--- config.mk ---
export PLATFORM = ihp-sg13g2
export DESIGN_NAME = cache_refill_ctrl_flat
export DESIGN_NICKNAME = d
export VERILOG_FILES = /design/src/rtl/cache_ctrl_pkg.sv /design/src/rtl/cache_refill_ctrl_if.sv /design/src/rtl/line_buffer.sv /design/src/rtl/cache_refill_ctrl.sv /design/src/flat_wrapper.sv
export SDC_FILE = /design/constraint.sdc
export NUM_CORES = 1
export LEC_CHECK = 0
export ABC_AREA = 1
export ABC_CLOCK_PERIOD_IN_PS = 1670
export BUFFER_PORTS_ARGS = -buffer_cell sg13g2_buf_2
export CORE_ASPECT_RATIO = 2
export CORE_MARGIN = 20
export CORE_UTILIZATION = 51
export DETAILED_ROUTE_END_ITERATION = 8
export PLACE_DENSITY = 0.8
export SYNTH_ARGS = -nofsm -noshare
export SYNTH_HDL_FRONTEND = slang
export SYNTH_SLANG_ARGS = --single-unit
--- constraint.sdc ---
create_clock -name clk -period 1.67 [get_ports clk]
set_input_delay 0.334 -clock clk [delete_from_list [all_inputs] [get_ports clk]]
set_output_delay 0.334 -clock clk [all_outputs]
set_load 0.1 [all_outputs]
--- src/rtl/cache_ctrl_pkg.sv ---
// Shared types and constants for the cache refill controller: FSM state
// encoding, address field positions (tag/index/offset) and access-size codes.
package cache_ctrl_pkg;

    typedef enum logic [2:0] {
        StIdle   = 3'd0,
        StRefill = 3'd1,
        StFill   = 3'd2,
        StResp   = 3'd3,
        StWrite  = 3'd4
    } state_e;

    // Byte-address field positions for the default geometry.
    localparam int unsigned TagMsb = 15;
    localparam int unsigned TagLsb = 8;
    localparam int unsigned IdxMsb = 7;
    localparam int unsigned IdxLsb = 4;
    localparam int unsigned OffMsb = 3;
    localparam int unsigned OffLsb = 2;
    localparam int unsigned OffW   = OffMsb - OffLsb + 1;

    // dataType / mem_size encodings.
    localparam logic [1:0] DtWord = 2'b00;
    localparam logic [1:0] DtByte = 2'b01;
    localparam logic [1:0] DtHalf = 2'b10;
    localparam logic [1:0] DtRsvd = 2'b11;

    // The reserved size code behaves as a full word.
    function automatic logic [1:0] norm_size(input logic [1:0] dt);
        logic [1:0] size;
        case (dt)
            DtByte:  size = DtByte;
            DtHalf:  size = DtHalf;
            default: size = DtWord;
        endcase
        return size;
    endfunction

endpackage

--- src/rtl/cache_refill_ctrl_if.sv ---
// Bundle of CPU, cache-storage, memory and perf-counter signals around the
// refill controller. The controller uses the slave modport; its environment
// (CPU, tag/data arrays, memory) uses master.
interface cache_refill_ctrl_if #(
    parameter int unsigned RAM_ADDRESS_WIDTH   = 16,
    parameter int unsigned DATA_WIDTH          = 32,
    parameter int unsigned CACHE_ADDRESS_WIDTH = 4,
    parameter int unsigned LINE_WORDS          = 4
);
    // CPU side
    logic                                req_valid;
    logic                                req_we;
    logic [RAM_ADDRESS_WIDTH-1:0]        A;
    logic [DATA_WIDTH-1:0]               WD;
    logic [1:0]                          dataType;
    logic                                stall;
    logic [DATA_WIDTH-1:0]               RD;
    logic                                rd_valid;
    // Cache storage side
    logic                                cache_hit;
    logic [DATA_WIDTH-1:0]               cache_rd;
    logic                                fill_we;
    logic [CACHE_ADDRESS_WIDTH-1:0]      fill_idx;
    logic [RAM_ADDRESS_WIDTH-CACHE_ADDRESS_WIDTH-5:0] fill_tag;
    logic [DATA_WIDTH*LINE_WORDS-1:0]    fill_line;
    logic                                upd_we;
    // Memory side
    logic                                mem_req;
    logic                                mem_we;
    logic [RAM_ADDRESS_WIDTH-1:0]        mem_addr;
    logic [DATA_WIDTH-1:0]               mem_wd;
    logic [1:0]                          mem_size;
    logic                                mem_ack;
    logic                                mem_rvalid;
    logic [DATA_WIDTH-1:0]               mem_rdata;
    // Perf counters
    logic [15:0]                         hit_cnt;
    logic [15:0]                         miss_cnt;

    modport slave (
        input  req_valid, req_we, A, WD, dataType, cache_hit, cache_rd,
               mem_ack, mem_rvalid, mem_rdata,
        output stall, RD, rd_valid, fill_we, fill_idx, fill_tag, fill_line, upd_we,
               mem_req, mem_we, mem_addr, mem_wd, mem_size, hit_cnt, miss_cnt
    );

    modport master (
        output req_valid, req_we, A, WD, dataType, cache_hit, cache_rd,
               mem_ack, mem_rvalid, mem_rdata,
        input  stall, RD, rd_valid, fill_we, fill_idx, fill_tag, fill_line, upd_we,
               mem_req, mem_we, mem_addr, mem_wd, mem_size, hit_cnt, miss_cnt
    );

endinterface

--- src/rtl/line_buffer.sv ---
// Line assembly buffer: collects refill beats by index, offers a single-word
// read port and the whole line as one flat vector (word k at bits [DW*k +: DW]).
module line_buffer #(
    parameter int unsigned DATA_WIDTH = 32,
    parameter int unsigned LINE_WORDS = 4,
    localparam int unsigned IdxW      = $clog2(LINE_WORDS)
) (
    input  logic                             clk,
    input  logic                             rst,
    input  logic                             we_i,
    input  logic [IdxW-1:0]                  idx_i,
    input  logic [DATA_WIDTH-1:0]            wdata_i,
    input  logic [IdxW-1:0]                  ridx_i,
    output logic [DATA_WIDTH-1:0]            rdata_o,
    output logic [DATA_WIDTH*LINE_WORDS-1:0] line_o
);
    logic [DATA_WIDTH-1:0] mem_q [LINE_WORDS];

    // Word storage: cleared by reset, one word written per accepted beat.
    always_ff @(posedge clk) begin
        if (rst) begin
            for (int i = 0; i < LINE_WORDS; i++) begin
                mem_q[i] <= '0;
            end
        end else if (we_i) begin
            mem_q[idx_i] <= wdata_i;
        end
    end

    // Flatten the line and select the requested word.
    always_comb begin
        line_o = '0;
        for (int k = 0; k < LINE_WORDS; k++) begin
            line_o[k*DATA_WIDTH +: DATA_WIDTH] = mem_q[k];
        end
        rdata_o = mem_q[ridx_i];
    end

endmodule

--- src/rtl/cache_refill_ctrl.sv ---
// Blocking cache controller: 1-cycle read hits, 4-beat line refill on read
// miss, write-through without allocate on writes.
// Optional feature macro: CACHE_CRIT_WORD_FIRST_EN -- refill starts at the
// requested word, wraps, and forwards it to the CPU on the first beat.
module cache_refill_ctrl
    import cache_ctrl_pkg::*;
#(
    parameter int unsigned RAM_ADDRESS_WIDTH   = 16,
    parameter int unsigned DATA_WIDTH          = 32,
    parameter int unsigned CACHE_ADDRESS_WIDTH = 4,
    parameter int unsigned LINE_WORDS          = 4
) (
    input logic                clk,
    input logic                rst,
    cache_refill_ctrl_if.slave bus
);
    localparam int unsigned AW = RAM_ADDRESS_WIDTH;

    state_e                           state_q, state_d;
    logic [AW-1:0]                    addr_q, addr_d;
    logic [OffW-1:0]                  beat_q, beat_d;
    logic [OffW-1:0]                  cnt_q, cnt_d;
    logic [DATA_WIDTH-1:0]            rd_q, rd_d;
    logic                             rd_valid_q, rd_valid_d;
    logic [15:0]                      hit_q, hit_d;
    logic [15:0]                      miss_q, miss_d;

    logic                             lb_we;
    logic [DATA_WIDTH-1:0]            lb_rdata;
    logic [DATA_WIDTH*LINE_WORDS-1:0] lb_line;
    logic                             crit_fwd;
    logic [OffW-1:0]                  start_beat;
    logic [CACHE_ADDRESS_WIDTH-1:0]   idx;

`ifdef CACHE_CRIT_WORD_FIRST_EN
    assign start_beat = bus.A[OffMsb:OffLsb];
`else
    assign start_beat = '0;
`endif

    line_buffer #(
        .DATA_WIDTH (DATA_WIDTH),
        .LINE_WORDS (LINE_WORDS)
    ) u_line_buffer (
        .clk     (clk),
        .rst     (rst),
        .we_i    (lb_we),
        .idx_i   (beat_q),
        .wdata_i (bus.mem_rdata),
        .ridx_i  (addr_q[OffMsb:OffLsb]),
        .rdata_o (lb_rdata),
        .line_o  (lb_line)
    );

    assign idx           = addr_q[IdxMsb:IdxLsb];
    assign bus.fill_idx  = idx;
    assign bus.fill_tag  = addr_q[TagMsb:TagLsb];
    assign bus.fill_line = lb_line;
    assign bus.RD        = crit_fwd ? bus.mem_rdata : rd_q;
    assign bus.rd_valid  = rd_valid_q | crit_fwd;
    assign bus.hit_cnt   = hit_q;
    assign bus.miss_cnt  = miss_q;

    // State and datapath registers, synchronous active-high reset.
    always_ff @(posedge clk) begin
        if (rst) begin
            state_q    <= StIdle;
            addr_q     <= '0;
            beat_q     <= '0;
            cnt_q      <= '0;
            rd_q       <= '0;
            rd_valid_q <= 1'b0;
            hit_q      <= '0;
            miss_q     <= '0;
        end else begin
            state_q    <= state_d;
            addr_q     <= addr_d;
            beat_q     <= beat_d;
            cnt_q      <= cnt_d;
            rd_q       <= rd_d;
            rd_valid_q <= rd_valid_d;
            hit_q      <= hit_d;
            miss_q     <= miss_d;
        end
    end

    // Next-state logic and per-state bus outputs.
    always_comb begin
        state_d      = state_q;
        addr_d       = addr_q;
        beat_d       = beat_q;
        cnt_d        = cnt_q;
        rd_d         = rd_q;
        rd_valid_d   = 1'b0;
        hit_d        = hit_q;
        miss_d       = miss_q;
        lb_we        = 1'b0;
        crit_fwd     = 1'b0;
        bus.stall    = 1'b0;
        bus.mem_req  = 1'b0;
        bus.mem_we   = 1'b0;
        bus.mem_addr = '0;
        bus.mem_wd   = '0;
        bus.mem_size = DtWord;
        bus.fill_we  = 1'b0;
        bus.upd_we   = 1'b0;

        unique case (state_q)
            StIdle: begin
                if (bus.req_valid) begin
                    if (bus.req_we) begin
                        bus.stall = 1'b1;
                        addr_d    = bus.A;
                        state_d   = StWrite;
                    end else if (bus.cache_hit) begin
                        rd_d       = bus.cache_rd;
                        rd_valid_d = 1'b1;
                        hit_d      = (hit_q == 16'hFFFF) ? hit_q : hit_q + 16'd1;
                    end else begin
                        bus.stall = 1'b1;
                        addr_d    = bus.A;
                        beat_d    = start_beat;
                        cnt_d     = '0;
                        miss_d    = (miss_q == 16'hFFFF) ? miss_q : miss_q + 16'd1;
                        state_d   = StRefill;
                    end
                end
            end
            StRefill: begin
                bus.stall    = 1'b1;
                bus.mem_req  = 1'b1;
                bus.mem_addr = {addr_q[AW-1:IdxLsb], beat_q, {OffLsb{1'b0}}};
                if (bus.mem_rvalid) begin
                    lb_we  = 1'b1;
                    beat_d = beat_q + 1'b1;
                    cnt_d  = cnt_q + 1'b1;
`ifdef CACHE_CRIT_WORD_FIRST_EN
                    // First beat is the requested word: hand it straight through.
                    crit_fwd = (cnt_q == '0);
`endif
                    if (cnt_q == OffW'(LINE_WORDS - 1)) begin
                        state_d = StFill;
                    end
                end
            end
            StFill: begin
                bus.stall   = 1'b1;
                bus.fill_we = 1'b1;
`ifndef CACHE_CRIT_WORD_FIRST_EN
                // Register the requested word so it appears together with RESP.
                rd_d       = lb_rdata;
                rd_valid_d = 1'b1;
`endif
                state_d = StResp;
            end
            StResp: begin
                state_d = StIdle;
            end
            StWrite: begin
                bus.stall    = 1'b1;
                bus.mem_req  = 1'b1;
                bus.mem_we   = 1'b1;
                bus.mem_addr = {addr_q[AW-1:OffLsb], {OffLsb{1'b0}}};
                bus.mem_wd   = bus.WD;
                bus.mem_size = norm_size(bus.dataType);
                if (bus.mem_ack) begin
                    bus.upd_we = bus.cache_hit;
                    state_d    = StIdle;
                end
            end
            default: state_d = StIdle;
        endcase
    end

endmodule

--- src/flat_wrapper.sv ---
// flat-port wrapper written by rule: the top's interface ports become plain ports
module cache_refill_ctrl_flat import cache_ctrl_pkg::*;
#(
    parameter int unsigned RAM_ADDRESS_WIDTH   = 16,
    parameter int unsigned DATA_WIDTH          = 32,
    parameter int unsigned CACHE_ADDRESS_WIDTH = 4,
    parameter int unsigned LINE_WORDS          = 4
)
  (clk, rst, bus_req_valid, bus_req_we, bus_A, bus_WD, bus_dataType, bus_cache_hit, bus_cache_rd, bus_mem_ack, bus_mem_rvalid, bus_mem_rdata, bus_stall, bus_RD, bus_rd_valid, bus_fill_we, bus_fill_idx, bus_fill_tag, bus_fill_line, bus_upd_we, bus_mem_req, bus_mem_we, bus_mem_addr, bus_mem_wd, bus_mem_size, bus_hit_cnt, bus_miss_cnt);
  cache_refill_ctrl_if #(.RAM_ADDRESS_WIDTH(RAM_ADDRESS_WIDTH), .DATA_WIDTH(DATA_WIDTH), .CACHE_ADDRESS_WIDTH(CACHE_ADDRESS_WIDTH), .LINE_WORDS(LINE_WORDS)) bus_i ();
  input logic clk;
  input logic rst;
  input wire logic [$bits(bus_i.req_valid)-1:0] bus_req_valid;
  input wire logic [$bits(bus_i.req_we)-1:0] bus_req_we;
  input wire logic [$bits(bus_i.A)-1:0] bus_A;
  input wire logic [$bits(bus_i.WD)-1:0] bus_WD;
  input wire logic [$bits(bus_i.dataType)-1:0] bus_dataType;
  input wire logic [$bits(bus_i.cache_hit)-1:0] bus_cache_hit;
  input wire logic [$bits(bus_i.cache_rd)-1:0] bus_cache_rd;
  input wire logic [$bits(bus_i.mem_ack)-1:0] bus_mem_ack;
  input wire logic [$bits(bus_i.mem_rvalid)-1:0] bus_mem_rvalid;
  input wire logic [$bits(bus_i.mem_rdata)-1:0] bus_mem_rdata;
  output wire logic [$bits(bus_i.stall)-1:0] bus_stall;
  output wire logic [$bits(bus_i.RD)-1:0] bus_RD;
  output wire logic [$bits(bus_i.rd_valid)-1:0] bus_rd_valid;
  output wire logic [$bits(bus_i.fill_we)-1:0] bus_fill_we;
  output wire logic [$bits(bus_i.fill_idx)-1:0] bus_fill_idx;
  output wire logic [$bits(bus_i.fill_tag)-1:0] bus_fill_tag;
  output wire logic [$bits(bus_i.fill_line)-1:0] bus_fill_line;
  output wire logic [$bits(bus_i.upd_we)-1:0] bus_upd_we;
  output wire logic [$bits(bus_i.mem_req)-1:0] bus_mem_req;
  output wire logic [$bits(bus_i.mem_we)-1:0] bus_mem_we;
  output wire logic [$bits(bus_i.mem_addr)-1:0] bus_mem_addr;
  output wire logic [$bits(bus_i.mem_wd)-1:0] bus_mem_wd;
  output wire logic [$bits(bus_i.mem_size)-1:0] bus_mem_size;
  output wire logic [$bits(bus_i.hit_cnt)-1:0] bus_hit_cnt;
  output wire logic [$bits(bus_i.miss_cnt)-1:0] bus_miss_cnt;
  assign bus_i.req_valid = bus_req_valid;
  assign bus_i.req_we = bus_req_we;
  assign bus_i.A = bus_A;
  assign bus_i.WD = bus_WD;
  assign bus_i.dataType = bus_dataType;
  assign bus_i.cache_hit = bus_cache_hit;
  assign bus_i.cache_rd = bus_cache_rd;
  assign bus_i.mem_ack = bus_mem_ack;
  assign bus_i.mem_rvalid = bus_mem_rvalid;
  assign bus_i.mem_rdata = bus_mem_rdata;
  assign bus_stall = bus_i.stall;
  assign bus_RD = bus_i.RD;
  assign bus_rd_valid = bus_i.rd_valid;
  assign bus_fill_we = bus_i.fill_we;
  assign bus_fill_idx = bus_i.fill_idx;
  assign bus_fill_tag = bus_i.fill_tag;
  assign bus_fill_line = bus_i.fill_line;
  assign bus_upd_we = bus_i.upd_we;
  assign bus_mem_req = bus_i.mem_req;
  assign bus_mem_we = bus_i.mem_we;
  assign bus_mem_addr = bus_i.mem_addr;
  assign bus_mem_wd = bus_i.mem_wd;
  assign bus_mem_size = bus_i.mem_size;
  assign bus_hit_cnt = bus_i.hit_cnt;
  assign bus_miss_cnt = bus_i.miss_cnt;
  cache_refill_ctrl #(.RAM_ADDRESS_WIDTH(RAM_ADDRESS_WIDTH), .DATA_WIDTH(DATA_WIDTH), .CACHE_ADDRESS_WIDTH(CACHE_ADDRESS_WIDTH), .LINE_WORDS(LINE_WORDS)) u_core (.clk(clk), .rst(rst), .bus(bus_i));
endmodule
# Word level (Yosys, flattened, before mapping)
# Memory sizes are Yosys's and may differ from the RTL's. A register that Yosys moved wholly into a read port is not among the register bits.
# Index checks and enable logic that the tools add are counted.
# Widths: inputs -> output; s select.
[word_totals]
latch_bits = 0
mem_bits_rw = 128
elab_cells = 95
romBits = 0
memories = 1
register_bits = 88
inputBits = 121
out_inout_bits = 260
[mem_list]
columns = ["memory", "depth", "width", "rd", "rd_clocked_by_memory_dff", "wr", "line", "source"]
rows = [
  ["u_core.u_line_buffer.mem_q", 4, 32, 5, 1, 4, "line_buffer.sv:17", "logic [DATA_WIDTH-1:0] mem_q [LINE_WORDS];"],
]
[classes]
n_reduce_logical = 12
add_sub_neg = 4
order_cmp = 0
mul = 0
n_eq_ne = 17
bitwise = 4
div_mod_pow = 0
mux = 49
shift = 0
[op_table]
columns = ["cell", "count"]
rows = [
  ["$mux 32", 5],
  ["$pmux 32 s2", 1],
  ["$add 16x1->16 const B", 2],
  ["$eq 16x16->1 const B", 2],
  ["$mux 16", 2],
  ["$pmux 16 s2", 1],
  ["$reduce_or 32->1", 1],
  ["$reduce_and 5->1", 4],
  ["$mux 1", 19],
  ["$mux 2", 9],
  ["$mux 3", 6],
  ["$ne 2x2->1 const B", 7],
  ["$pmux 2 s2", 3],
  ["$pmux 3 s4", 1],
  ["$add 2x1->2 const B", 2],
  ["$eq 2x2->1 const B", 2],
  ["$not 1->1", 4],
  ["$pmux 1 s2", 2],
  ["$reduce_and 4->1", 1],
  ["$reduce_bool 2->1", 2],
  ["$eq 3x1->1 const B", 1],
  ["$eq 3x2->1 const B", 1],
  ["$eq 3x3->1 const B", 1],
  ["$logic_not 3->1", 1],
  ["6 further kinds", 6],
]

# Depth between registers and ports, before layout
# Gate-level depths: netlist (run 1).
[logic_depth]
word_depth = 7
ltp_mapped = 16

# Modules after synthesis
# A second synthesis (run 1) with hierarchy kept.
[hier_totals]
hier_cells = 1341
area_unflattened_um2 = 20717.3
[modules_own_cells]
columns = ["mod", "n_inst", "area_each_um2", "cells_per_inst", "seq_area_each_um2"]
rows = [
  ["line_buffer", 1, 12077.3, 738, 6270.6],
  ["cache_refill_ctrl", 1, 8640.1, 603, 4213.0],
]

# Least setup slack after synthesis (run 1)
# No wires, ideal clock.
[synth_timing]
kind = "reg2out"
start = "register u_core.state_q[0]"
end = "output port bus_mem_size[1]"
setup_slack_ps = -534
n_path_buf = 1
stages_incl_launch_ff = 5
arrival_ps = 1870
cell_sequence = "dfrbpq_1 -> nor3_1 -> buf_1 -> inv_1 -> nor3_1"
[synth_via]
elab_chain_len = 2
[synth_rtl]
columns = ["element", "line", "source"]
rows = [
  ["start: declaration", "cache_refill_ctrl.sv:19", "state_e state_q, state_d;"],
  ["start signal: assignment", "cache_refill_ctrl.sv:67", "state_q <= StIdle;"],
  ["start signal: assignment", "cache_refill_ctrl.sv:76", "state_q <= state_d;"],
  ["$eq 3x3->1", "cache_refill_ctrl.sv:108", "unique case (state_q)"],
  ["$mux 2", "cache_refill_ctrl.sv:108", ""],
  ["end: declaration", "flat_wrapper.sv:35", "output wire logic [$bits(bus_i.mem_size)-1:0] bus_mem_size;"],
]
# Every way passes these cells.

# Worst setup path after layout (run 1)
[layout_timing]
start = "register u_core.hit_q[0], in the netlist u_core.bus.hit_cnt[0]"
end = "register u_core.hit_q[5], in the netlist u_core.bus.hit_cnt[5]"
[layout_via]
elab_chain_len = 3
word_cells_on_any_way = 4
[layout_rtl]
columns = ["element", "line", "source"]
rows = [
  ["start: declaration", "cache_refill_ctrl.sv:25", "logic [15:0] hit_q, hit_d;"],
  ["start signal: assignment", "cache_refill_ctrl.sv:82", "hit_q <= hit_d;"],
  ["branches (longest 3 deep; another with $add 16x1->16)", "-", ""],
]
# Parallel ways; which one is timed is not known.
# A chain may end at the register's enable or synchronous reset.

==> results.rst, run 1 <==
.. list-table::
   :header-rows: 1

   * - Metric
     - Value
   * - CTS tree
     - built
   * - Clock sink total
     - 216
   * - Worst Reg-to-Reg Cells
     - 12
   * - Die width
     - 180 µm
   * - Most common cell after layout, fill and taps aside
     - buf_2
   * - Number of max-fanout violations in the final report
     - 0
   * - Vert. Die Dim
     - 321 µm
   * - Unrepaired setup endpoints after global routing
     - yes
   * - Reg-to-reg endpoint
     - u_core.bus.hit_cnt[5]
   * - Total inserted antenna cells
     - 0
   * - Max H-tree Level
     - 2
   * - Max frequency
     - 0.581 GHz
   * - Dpl ws
     - -0.00112 ns
   * - Mapped cell area
     - roughly 20000 µm²
   * - Sequential Power Share
     - 48.2%
   * - Endpoint type of the worst setup path
     - register
   * - Largest cells by area after synthesis
     - dfrbpq_1, o21ai_1, nand2_1, nand3_1, a21oi_1
   * - Post-synthesis cell type with the largest combined area
     - dfrbpq_1
   * - Final max-slew violation count
     - 0
   * - Clock latency of the later-clocked register in the worst-skew pair
     - 0.30 ns
   * - Violated checks
     - setup timing
   * - Number of buffers on the longest clock path
     - 3
   * - Power dissipated by switching net loads
     - 4.72 mW
   * - WHS Endpoint
     - u_core.u_line_buffer.mem_q[0][15]
   * - Slack of the critical path
     - -0.0503 ns
   * - Total of warnings raised by yosys
     - 1
   * - Req. time, crit path
     - 1.85 ns
   * - Portion of the post-synthesis area used by sequential elements
     - a little over half
   * - Die outline area
     - 57900 µm²
   * - Number of I/O pins
     - roughly 380
   * - Number of cells in the finished layout apart from fillers
     - 2049
   * - Arrival time at the worst endpoint
     - 1.90 ns
   * - Number of vias per cell after detailed routing
     - about 5.4
   * - Top library cells by usage in the layout, fill and taps aside
     - buf_2, tiehi, dfrbpq_1
   * - Aggregate routed wire length
     - 57.3 mm
   * - Dpl hpwl
     - 46.0 mm
   * - Worst Max-Slew Pin Slew
     - 0.397 ns
   * - Leftover overflow at the end of global routing
     - 0
   * - Global Route Usage Sum
     - between 10% and 20%
   * - Post-placement cell count
     - 1990
   * - Worst setup SP type
     - register
   * - Worst slew margin relative to its limit
     - 84.2%
   * - Result of the run
     - finished with violations
   * - Number of distinct library cells after synthesis
     - 30
   * - Leak pwr
     - 864 nW
   * - Min-Delay Startpoint
     - bus_mem_rdata[15]
   * - Core Footprint
     - 38700 µm²
   * - Final ANT Viol Nets
     - 0
   * - Total DRC errors in the routed layout
     - 0
   * - Worst Clk Skew
     - 0.00820 ns
   * - Number of input and output port buffers inserted
     - 376
   * - Drt wl/cell
     - 28.0 µm
   * - Vias in the first global route
     - 10697
   * - Number of buffers inserted by hold repair at cts
     - 0
   * - Post-layout min period
     - 1.72 ns
   * - Final Power
     - 16.0 mW
   * - Worst setup path class
     - reg2reg
   * - Number of design-rule violations left by the first detailed-router iteration
     - 747
   * - Cell Pwr Density
     - ~570 nW/µm²
   * - Synthesized instance count
     - between 1000 and 1500
   * - Proportion of layout cells with a drive suffix above 1
     - 27.7%
   * - Worst min-delay path class
     - in2reg
   * - Syn_area_per_cell
     - 14.9 µm²
   * - Routability Congestion
     - ~0.67
   * - Origin of the critical flop-to-flop path
     - u_core.bus.hit_cnt[0]
   * - Count of final hold-check violations
     - 0
   * - Maximum number of pins on one net before global-route repair
     - 9
   * - Global-route wire length before repair
     - 82.8 mm
   * - Net count, final
     - roughly 2200
   * - Std cell rows
     - between 70 and 80
   * - Min-Delay Path Depth
     - 3
   * - Internal cell power
     - 11.3 mW
   * - Tap cells
     - 0
   * - Slack of the worst reg-to-reg path
     - -0.05 ns
   * - Number of clock buffers inserted by TritonCTS
     - 32
   * - Switching part of the total
     - between 20 and 30%
   * - Post-route cell area
     - 28000 µm²
   * - Initial antenna violation count
     - 0
   * - Clock-pin slew reported for the worst setup and hold paths after clock tree synthesis
     - 0.03 ns
   * - Fraction of the cycle the final worst path needs
     - 103%
   * - Share of the synthesized area in the top cell type
     - 52.6%
   * - Hold WS
     - 0.225 ns
   * - Initial Util
     - 52.0%
   * - Area growth from synthesis to layout
     - 39.3%
   * - Clock power frac
     - 25.8%
   * - Crit Path Max Fanout
     - 8
   * - Placed Instance Area
     - roughly 26000 µm²
   * - Setup violation total in the final timing report
     - 11
   * - Master cell of the clock root buffer
     - buf_8
   * - Via Count
     - 11149
   * - DRT Pass-1 Iters
     - 5
   * - Flop and latch count out of synthesis
     - 216
   * - Part of the power in combinational logic
     - between 20% and 30%
   * - Count of maximum capacitance violations
     - 0
   * - VDD IR-drop max
     - 12.4 mV
[worst max-delay path, cell delays in order, from the launching register on]
cell and delay, ns:
dfrbpq_2 0.21, nand2_2 0.07, nor3_2 0.13, nand4_1 0.16
nor3_2 0.17, nand3_1 0.20, nor3_2 0.17, nand3_1 0.10
buf_4 0.11, buf_8 0.09, nand3_1 0.05, buf_1 0.09
a21oi_2 0.05
[layer usage]
layer | GRT usage (%) | routed length, µm | vias to the layer above | share of wire (%)
Metal1 | - | - | 5685 | -
Metal2 | 34.2 | 30300 | 5065 | 53
Metal3 | 18.4 | 23800 | 391 | 42
Metal4 | 0.288 | 3130 | 8 | 5.5
Metal5 | 0 | 35 | - | 0.061
[final cells by class]
type / count / area [µm²]
fillers: 1787 / 10600
flip-flops and latches: 216 / 10600
multi-input cells: 885 / 8110
repair buffers: 550 / 5530
tie cells: 218 / 1580
clock buffers: 33 / 1390
inverters: 147 / 816
[timing repair]
item | 4_1_cts | 5_1_grt
pin swaps | 5 | 21
endpoints found under the setup margin | 53 | 143
setup buffers | 6 | 20
gates resized for setup | 33 | 44
[Yosys cell counts]
library cell  count
nand4_1           1
tielo             1
and3_1            2
buf_2             6
xor2_1            1
inv_2             1
and2_1            3
inv_1           146
buf_8             1
o21ai_1         172
nand2b_1         87
a21oi_1         103
nor2b_1          37
mux2_1           14
xnor2_1          15
nor2_2            8
dfrbpq_1        216
buf_1            88
nand3_1         124
tiehi             1
nand2_2          15
nand2_1         186
nor3_1           10
a21oi_2           7
buf_4             9
nor2b_2           1
a22oi_1           1
nor3_2            5
nand3b_1          1
nor2_1           92
[stage by stage]
step | TNS (ns) | util, %
5_1_grt | -2.30 | 72.5
4_1_cts | 0 | 71.5
2_1_floorplan | -0.0302 | -
3_5_place_dp | -0.00112 | 67.3
3_3_place_gp | 0 | 67.3
6_report | -0.202 | 72.5
[state kept, by name, indices dropped and copies added, names as in the netlist, named ones only]
register / count
u_core.cnt_q: 2
u_core.rd_valid_q: 1
u_core.rd_q: 32
u_core.addr_q: 14
u_core.beat_q: 2
u_core.u_line_buffer.mem_q: 128
u_core.state_q: 3
u_core.bus.miss_cnt: 16
u_core.bus.hit_cnt: 16
[logic make-up after synthesis]
kind of cell / share of synthesized area, %
AO/OA/AOI/OAI: 13.0
multiplexers: 1.26
XOR/XNOR: 1.15
AND/OR/NAND/NOR: 23.8
buffers and inverters: 8.20
flip-flops: 52.6
other: 0.0722
[power by group through the flow]
stage	clock network, mW	registers (mW)	logic [mW]
3_5_place_dp	0	7.78	3.97
3_3_place_gp	0	7.77	3.91
4_1_cts	4.15	7.73	4.06
6_report	4.13	7.73	4.17
2_1_floorplan	0	8.64	1.97
5_1_grt	4.32	7.76	4.42
[how the worst max path moves through the flow]
stage          slack (ns)                     to                  start  depth (start not counted)
3_5_place_dp       -0.001  u_core.bus.hit_cnt[0]  u_core.bus.hit_cnt[1]                         11
3_3_place_gp         0.07  u_core.bus.hit_cnt[0]  u_core.bus.hit_cnt[0]                         11
2_1_floorplan       -0.02              bus_stall          bus_cache_hit                          5
4_1_cts             0.006          bus_mem_wd[6]      u_core.state_q[2]                          8
6_report            -0.05  u_core.bus.hit_cnt[5]  u_core.bus.hit_cnt[0]                         12
5_1_grt             -0.15  u_core.bus.hit_cnt[5]  u_core.bus.hit_cnt[0]                         12
(Power assumes the default switching activity.)
==> inputs of run 2 (changes only) <==
--- a/config.mk
+++ b/config.mk
@@ -6,9 +6,9 @@
 export NUM_CORES = 1
 export LEC_CHECK = 0
 export ABC_AREA = 1
-export ABC_CLOCK_PERIOD_IN_PS = 1670
+export ABC_CLOCK_PERIOD_IN_PS = 1700
 export BUFFER_PORTS_ARGS = -buffer_cell sg13g2_buf_2
-export CORE_ASPECT_RATIO = 2
+export CORE_ASPECT_RATIO = 0.75
 export CORE_MARGIN = 20
 export CORE_UTILIZATION = 51
 export DETAILED_ROUTE_END_ITERATION = 8
==> constraint.sdc (replaced) <==
create_clock -name clk -period 1.7 [get_ports clk]
set_input_delay 0.34 -clock clk [delete_from_list [all_inputs] [get_ports clk]]
set_output_delay 0.34 -clock clk [all_outputs]
set_load 0.1 [all_outputs]
==> run 2 against run 1 <==
Net effect:
- the run still ends with setup timing unresolved
- sequential cell count stayed put
- power is 0.87% lower
- maximum frequency is 0.55% higher
- critical path type unchanged
==> results.rst, run 2 (synthesis gave the netlist of run 1 again) <==
.. list-table::
   :header-rows: 1

   * - Metric
     - Value
   * - Routability Congestion
     - 0.608 (-8.8%)
   * - Req. time, crit path
     - 1.86 ns (about the same)
   * - Worst setup path class
     - reg2reg
   * - Origin of the critical flop-to-flop path
     - u_core.bus.hit_cnt[0]
   * - Die outline area
     - 57100 µm² (-1.4%)
   * - Number of buffers inserted by hold repair at cts
     - 0 (unchanged)
   * - Setup violation total in the final timing report
     - 1 (-10)
   * - Final-layout fill cell count
     - 1738 (-2.7%)
   * - Worst setup SP type
     - register
   * - Unrepaired setup endpoints after global routing
     - yes
   * - Area occupied by multi-input gates
     - 8110 µm² (unchanged)
   * - Worst min-delay path class
     - in2reg
   * - Clock-pin slew reported for the worst setup and hold paths after clock tree synthesis
     - 0.03 ns (about the same)
   * - Vert. Die Dim
     - 212 µm (-34%)
   * - Leftover overflow at the end of global routing
     - 0 (unchanged)
   * - Number of I/O pins
     - 381 (unchanged)
   * - Leak pwr
     - 798 nW (-7.7%)
   * - Area growth from synthesis to layout
     - 42.5%
   * - Clock sink total
     - 216 (unchanged)
   * - Vias in the first global route
     - 11204 (+4.7%)
   * - Cell Pwr Density
     - 554 nW/µm² (-3.1%)
   * - Slack of the critical path
     - -0.0109 ns (+0.0394 ns)
   * - CTS tree
     - built
   * - Largest register by flop count
     - u_core.u_line_buffer.mem_q
   * - Initial antenna violation count
     - 0 (unchanged)
   * - Global-route wire length before repair
     - 84.9 mm (+2.6%)
   * - DRT Pass-1 Iters
     - 5 (unchanged)
   * - FF/Latch Area
     - 10600 µm² (about the same)
   * - Total DRC errors in the routed layout
     - 0 (unchanged)
   * - VDD IR-drop max
     - 16.5 mV (+33%)
   * - Sequential Power Share
     - 47.8% (-0.4 points)
   * - Number of max-fanout violations in the final report
     - 0 (unchanged)
   * - Crit Path Max Fanout
     - 5 (-3)
   * - Slack of the worst reg-to-reg path
     - -0.01 ns (+0.04 ns)
   * - Number of buffers on the longest clock path
     - 3 (unchanged)
   * - Number of design-rule violations left by the first detailed-router iteration
     - 525 (-30%)
   * - WHS Endpoint
     - u_core.u_line_buffer.mem_q[3][8]
   * - Number of clock buffers inserted by TritonCTS
     - 32 (unchanged)
   * - Drt wl/cell
     - 28.6 µm (+2.3%)
   * - Switching part of the total
     - 29.4% (-0.072 points)
   * - Tap cells
     - 0 (unchanged)
   * - Total inserted antenna cells
     - 0 (unchanged)
   * - Summed negative setup slack over all endpoints
     - -0.0109 ns (+0.192 ns)
   * - Initial Util
     - 52.8% (+0.81 points)
   * - Master cell of the clock root buffer
     - buf_8
   * - Maximum number of pins on one net before global-route repair
     - 9 (unchanged)
   * - Violated checks
     - setup timing
   * - Global Route Usage Sum
     - 12.9% (+0.17 points)
   * - Max H-tree Level
     - 2 (unchanged)
   * - Clock latency of the later-clocked register in the worst-skew pair
     - 0.30 ns (about the same)
   * - Arrival time at the worst endpoint
     - 1.87 ns (-0.03 ns)
   * - Power dissipated by switching net loads
     - 4.67 mW (-1.1%)
   * - Final max-slew violation count
     - 0 (unchanged)
   * - Worst Max-Slew Pin Slew
     - 0.314 ns (-0.0825 ns)
   * - Result of the run
     - finished with violations
   * - Min-Delay Startpoint
     - bus_mem_rdata[8]
   * - Post-layout min period
     - 1.71 ns (-0.00935 ns)
   * - Net count, final
     - 2188 (+0.78%)
   * - Via Count
     - 11232 (+0.74%)
   * - Timing startpoint of the critical path
     - u_core.bus.hit_cnt[0]
   * - Internal cell power
     - 11.2 mW (-0.77%)
   * - Final ANT Viol Nets
     - 0 (unchanged)
   * - Reg-to-reg endpoint
     - u_core.bus.hit_cnt[4]
   * - Largest registers ranked by flip-flop count
     - u_core.u_line_buffer.mem_q: 128 flops, u_core.rd_q: 32 flops
   * - Die width
     - 269 µm (+49%)
   * - Post-placement cell count
     - 1992 (+0.10%)
   * - Aggregate routed wire length
     - 59.1 mm (+3.1%)
   * - Count of maximum capacitance violations
     - 0 (unchanged)
   * - Count of final hold-check violations
     - 0 (unchanged)
   * - Dpl hpwl
     - 47.3 mm (+2.9%)
   * - Core Footprint
     - 38100 µm² (-1.5%)
   * - Part of the power in combinational logic
     - 26.8% (+0.8 points)
   * - Number of vias per cell after detailed routing
     - 5.44 (about the same)
   * - Worst Clk Skew
     - 0.00825 ns (+0.0000587 ns)
   * - Number of input and output port buffers inserted
     - 376 (unchanged)
   * - Most common cell after layout, fill and taps aside
     - buf_2
   * - Min-Delay Path Depth
     - 3 (unchanged)
   * - Endpoint type of the worst setup path
     - register
   * - Worst slew margin relative to its limit
     - 87.5% (+3.3 points)
   * - Number of cells in the finished layout apart from fillers
     - 2066 (+0.83%)
   * - Max frequency
     - 0.584 GHz (+0.55%)
   * - Fraction of the cycle the final worst path needs
     - 101% (-2.4 points)
   * - Max FFs per register
     - 128 (unchanged)
   * - Top library cells by usage in the layout, fill and taps aside
     - buf_2, tiehi, dfrbpq_1
   * - Clock power frac
     - 25.4% (-0.4 points)
   * - Proportion of layout cells with a drive suffix above 1
     - 27.5% (-0.23 points)
   * - Std cell rows
     - 44 (-40%)
   * - Worst Reg-to-Reg Cells
     - 12 (unchanged)
## run 2: layout make-up
type	instances	share of cell area (%)
multi-input cells	885	28.3
flip-flops and latches	216	37.0
inverters	147	2.85
tie cells	218	5.52
repair buffers	567	21.6
clock buffers	33	4.84
## run 2: repair_timing
action,in CTS,in global routing
endpoints found under the setup margin,54,155
setup buffers,2,39
resized for setup,7,56
endpoints found under the hold margin,0,0
pin swaps,2,21
## run 2: critical path, stage by stage (launching register included)
cell	delay, ns
dfrbpq_2	0.19
nand2_2	0.07
nor3_2	0.16
nand4_1	0.20
nor3_2	0.16
nand3_1	0.14
nor3_2	0.13
nand3_1	0.12
buf_4	0.12
buf_8	0.09
nand3_1	0.06
nand2_1	0.07
nor2_1	0.08
## run 2: layer usage
| layer | up-vias | wire (µm) | GRT usage (%) |
|---|---|---|---|
| Metal1 | 5713 | - | - |
| Metal2 | 5185 | 31100 | 31.8 |
| Metal3 | 327 | 25900 | 20.8 |
| Metal4 | 7 | 1980 | 0.160 |
| Metal5 | - | 95 | 0 |
## run 2: how the worst max path moves through the flow
stage / endpoint / cells after the start
after floorplan: bus_stall / 5
after global placement: u_core.bus.miss_cnt[3] / 16
after detailed placement: u_core.bus.miss_cnt[2] / 16
after CTS: bus_mem_wd[16] / 7
after global routing: u_core.bus.hit_cnt[4] / 12
final: u_core.bus.hit_cnt[4] / 12
## run 2: power groups by stage
stage               logic, mW  clock network, mW  registers (mW)
detailed placement       4.11                  0            7.65
finish                   4.25               4.04            7.60
CTS                      4.14               4.07            7.59
global placement         4.05                  0            7.63
global route             4.50               4.25            7.62
floorplan                1.93                  0            8.49
## run 2: metrics by stage
step	setup WS (ns)	utilization [%]	cell area (µm²)	hold WS (ns)	power [mW]
floorplan	-0.000795	-	21900	0.262	10.4
global placement	0.0772	70.1	26700	0.274	11.7
detailed placement	-0.0406	70.1	26700	0.276	11.8
CTS	-0.00622	73.9	28100	0.213	15.8
global route	-0.120	75.3	28700	0.205	16.4
finish	-0.0109	75.3	28700	0.237	15.9
==> inputs of run 3 (changes only) <==
--- a/config.mk
+++ b/config.mk
@@ -12,7 +12,7 @@
 export CORE_MARGIN = 20
 export CORE_UTILIZATION = 51
 export DETAILED_ROUTE_END_ITERATION = 8
-export PLACE_DENSITY = 0.8
+export PLACE_DENSITY = 0.76
 export SYNTH_ARGS = -nofsm -noshare
 export SYNTH_HDL_FRONTEND = slang
 export SYNTH_SLANG_ARGS = --single-unit
==> run 3 against run 2 <==
Net effect:
- via count decreased by 2.6%
- sequential cell count stayed put
- highest routed layer is now Metal4
- the flow now finishes without violations
- setup slack improved by 0.054 ns
- hold slack got worse by 0.0072 ns
- first-iteration DRC count up 19%
==> results.rst, run 3 (synthesis gave the netlist of run 1 again) <==
.. list-table::
   :header-rows: 1

   * - Metric
     - Value
   * - Initial Util
     - 52.8% (unchanged)
   * - Arrival time at the worst endpoint
     - 1.84 ns (-0.03 ns)
   * - Total DRC errors in the routed layout
     - 0 (unchanged)
   * - Number of cells in the finished layout apart from fillers
     - 2042 (-1.2%)
   * - Number of design-rule violations left by the first detailed-router iteration
     - 623 (+19%)
   * - Cells along the critical path
     - nand2_2 -> nor2_2 -> nand2_2 -> nor2_2 -> nand2_2 -> nor2_2 -> nand2_2 -> nor2_2 -> nand2_2 -> nor3_2 -> nand3_1 -> buf_4 -> buf_8 -> nand3_1 -> nand2_1 -> nor2_2
   * - Maximum number of pins on one net before global-route repair
     - 9 (unchanged)
   * - Clock latency of the later-clocked register in the worst-skew pair
     - 0.30 ns (about the same)
   * - Max H-tree Level
     - 2 (unchanged)
   * - Slack of the worst reg-to-reg path
     - 0.04 ns (+0.05 ns)
   * - Number of vias per cell after detailed routing
     - 5.36 (-1.5%)
   * - Worst Clk Skew
     - 0.0102 ns (+0.00193 ns)
   * - Result of the run
     - complete, no violations
   * - Most common cell after layout, fill and taps aside
     - buf_2
   * - Max FFs per register
     - 128 (unchanged)
   * - Unrepaired setup endpoints after global routing
     - yes
   * - Fraction of the cycle the final worst path needs
     - 97.4% (-3.2 points)
   * - Number of buffers on the longest clock path
     - 3 (unchanged)
   * - Count of final hold-check violations
     - 0 (unchanged)
   * - Setup violation total in the final timing report
     - 0 (-1)
   * - Vert. Die Dim
     - 212 µm (unchanged)
   * - Summed negative setup slack over all endpoints
     - 0 ns (+0.0109 ns)
   * - Reg-to-reg endpoint
     - u_core.bus.miss_cnt[3]
   * - Area growth from synthesis to layout
     - 41.6%
   * - Die outline area
     - 57100 µm² (unchanged)
   * - WHS Endpoint
     - u_core.u_line_buffer.mem_q[0][30]
   * - Worst setup SP type
     - register
   * - WL Metal3
     - 26.2 mm (+1.0%)
   * - Total inserted antenna cells
     - 0 (unchanged)
   * - Worst slew margin relative to its limit
     - 89.6% (+2.1 points)
   * - Dominant delay contributor by cell family on the critical path
     - simple AND/OR/NAND/NOR gates
   * - Metal4 WL post-DR
     - 1.55 mm (-22%)
   * - Via Count
     - 10938 (-2.6%)
   * - Dpl hpwl
     - 48.1 mm (+1.6%)
   * - Min-Delay Startpoint
     - bus_mem_rdata[30]
   * - Vias in the first global route
     - 11147 (-0.51%)
   * - Core Footprint
     - 38100 µm² (unchanged)
   * - VDD IR-drop max
     - 11.1 mV (-33%)
   * - Master cell of the clock root buffer
     - buf_8
   * - Cell Pwr Density
     - 556 nW/µm² (+0.28%)
   * - Largest stage delay on the critical path
     - 0.18 ns (-0.02 ns)
   * - Endpoint type of the worst setup path
     - register
   * - Global-route wire length before repair
     - 84.8 mm (-0.22%)
   * - Critical path buffer and inverter count
     - 2 (unchanged)
   * - Worst Max-Slew Pin Slew
     - 0.262 ns (-0.0525 ns)
   * - Net count, final
     - 2164 (-1.1%)
   * - Final ANT Viol Nets
     - 0 (unchanged)
   * - Initial antenna violation count
     - 0 (unchanged)
   * - Slowest stage cell, crit path
     - dfrbpq_2
   * - Leftover overflow at the end of global routing
     - 0 (unchanged)
   * - Number of I/O pins
     - 381 (unchanged)
   * - Drt wl/cell
     - 28.7 µm (+0.27%)
   * - DRT Pass-1 Iters
     - 4 (-1)
   * - Global Route Usage Sum
     - 12.9% (about the same)
   * - Post-layout min period
     - 1.66 ns (-0.0543 ns)
   * - Worst min-delay path class
     - in2reg
   * - Count of maximum capacitance violations
     - 0 (unchanged)
   * - Top library cells by usage in the layout, fill and taps aside
     - buf_2, tiehi, dfrbpq_1
   * - Proportion of layout cells with a drive suffix above 1
     - 27.0% (-0.46 points)
   * - CTS tree
     - built
   * - Largest register by flop count
     - u_core.u_line_buffer.mem_q
   * - Worst Reg-to-Reg Cells
     - 16 (+4)
   * - Min-Delay Path Depth
     - 3 (unchanged)
   * - Die width
     - 269 µm (unchanged)
   * - Aggregate routed wire length
     - 58.5 mm (-0.90%)
   * - Clock sink total
     - 216 (unchanged)
   * - Tap cells
     - 0 (unchanged)
   * - Metal2 layer wirelength in the final routing
     - 30.8 mm (-0.89%)
   * - Max frequency
     - 0.604 GHz (+3.3%)
   * - Leak pwr
     - 804 nW (+0.82%)
   * - Crit Path Max Fanout
     - 5 (unchanged)
   * - Std cell rows
     - 44 (unchanged)
   * - Clock-pin slew reported for the worst setup and hold paths after clock tree synthesis
     - 0.03 ns (about the same)
   * - Origin of the critical flop-to-flop path
     - u_core.bus.miss_cnt[1]
   * - Number of input and output port buffers inserted
     - 376 (unchanged)
   * - Largest registers ranked by flip-flop count
     - u_core.u_line_buffer.mem_q: 128 flops, u_core.rd_q: 32 flops
   * - Post-route cell area
     - 28500 µm² (-0.65%)
   * - Worst setup path class
     - reg2reg
   * - Number of clock buffers inserted by TritonCTS
     - 32 (unchanged)
   * - Routability Congestion
     - 0.612 (+0.56%)
   * - Placed Instance Area
     - 26900 µm² (+0.65%)
   * - Number of buffers inserted by hold repair at cts
     - 0 (unchanged)
   * - Req. time, crit path
     - 1.88 ns (+0.02 ns)
   * - Post-placement cell count
     - 1996 (+0.20%)
   * - Final max-slew violation count
     - 0 (unchanged)
   * - Number of max-fanout violations in the final report
     - 0 (unchanged)
-- run 3: cell count changes in the layout (fill, tap and decap cells not counted), moves of 3 or more --
cell     before  now
nand2_1     178  183
inv_2         6    3
buf_8        14   17
buf_1       145  122
nor2_1       76   79
inv_1       140  144
nor2_2       24   21
nand2_2      23   18
buf_2       362  357
-- run 3: per-layer routing --
metal	part of all wire, %	GRT usage [%]
Metal5	0	0
Metal4	2.7	0.182
Metal3	45	21.1
Metal2	53	31.5
-- run 3: worst max-delay path by stage --
stage	endpoint	slack, ns	start	depth (start not counted)
2_1_floorplan	bus_stall	-0.0008	bus_cache_hit	5
3_3_place_gp	u_core.bus.miss_cnt[2]	0.11	u_core.bus.miss_cnt[1]	16
3_5_place_dp	u_core.bus.miss_cnt[3]	0.04	u_core.bus.miss_cnt[2]	16
4_1_cts	u_core.bus.miss_cnt[3]	0.03	u_core.bus.miss_cnt[2]	16
5_1_grt	u_core.bus.miss_cnt[3]	-0.09	u_core.bus.miss_cnt[1]	16
6_report	u_core.bus.miss_cnt[3]	0.04	u_core.bus.miss_cnt[1]	16
-- run 3: final cells by class --
cell class | count | area, µm²
flip-flops and latches | 216 | 10600
clock buffers | 33 | 1390
multi-input cells | 885 | 8060
fillers | 1775 | 9590
repair buffers | 543 | 6060
inverters | 147 | 806
tie cells | 218 | 1580
-- run 3: worst min-delay path: cells and delay by family --
kind | cells | cell delay [ns]
buffers and inverters | 2 | 0.10
AOI/OAI and AO/OA | 1 | 0.06
-- run 3: where the power goes --
group	switching (mW)	internal (mW)
Sequential	0.188	7.41
Combinational	3.01	1.17
Clock	1.47	2.59
-- run 3: repair_timing --
| action | in CTS | in global routing |
|---|---|---|
| setup endpoints to repair | 16 | 51 |
| gates resized for setup | 8 | 21 |
| pin swaps | 0 | 8 |
| setup buffers | 2 | 11 |
| hold endpoints to repair | 0 | 0 |
-- run 3: stage by stage --
step / hold WS, ns / setup slack [ns] / total power [mW] / util, %
floorplan: 0.262 / -0.000795 / 10.4 / -
global placement: 0.280 / 0.105 / 11.7 / 70.6
detailed placement: 0.293 / 0.0361 / 11.7 / 70.6
CTS: 0.211 / 0.0260 / 15.8 / 74.4
global route: 0.212 / -0.0915 / 16.3 / 74.8
finish: 0.230 / 0.0434 / 15.8 / 74.8
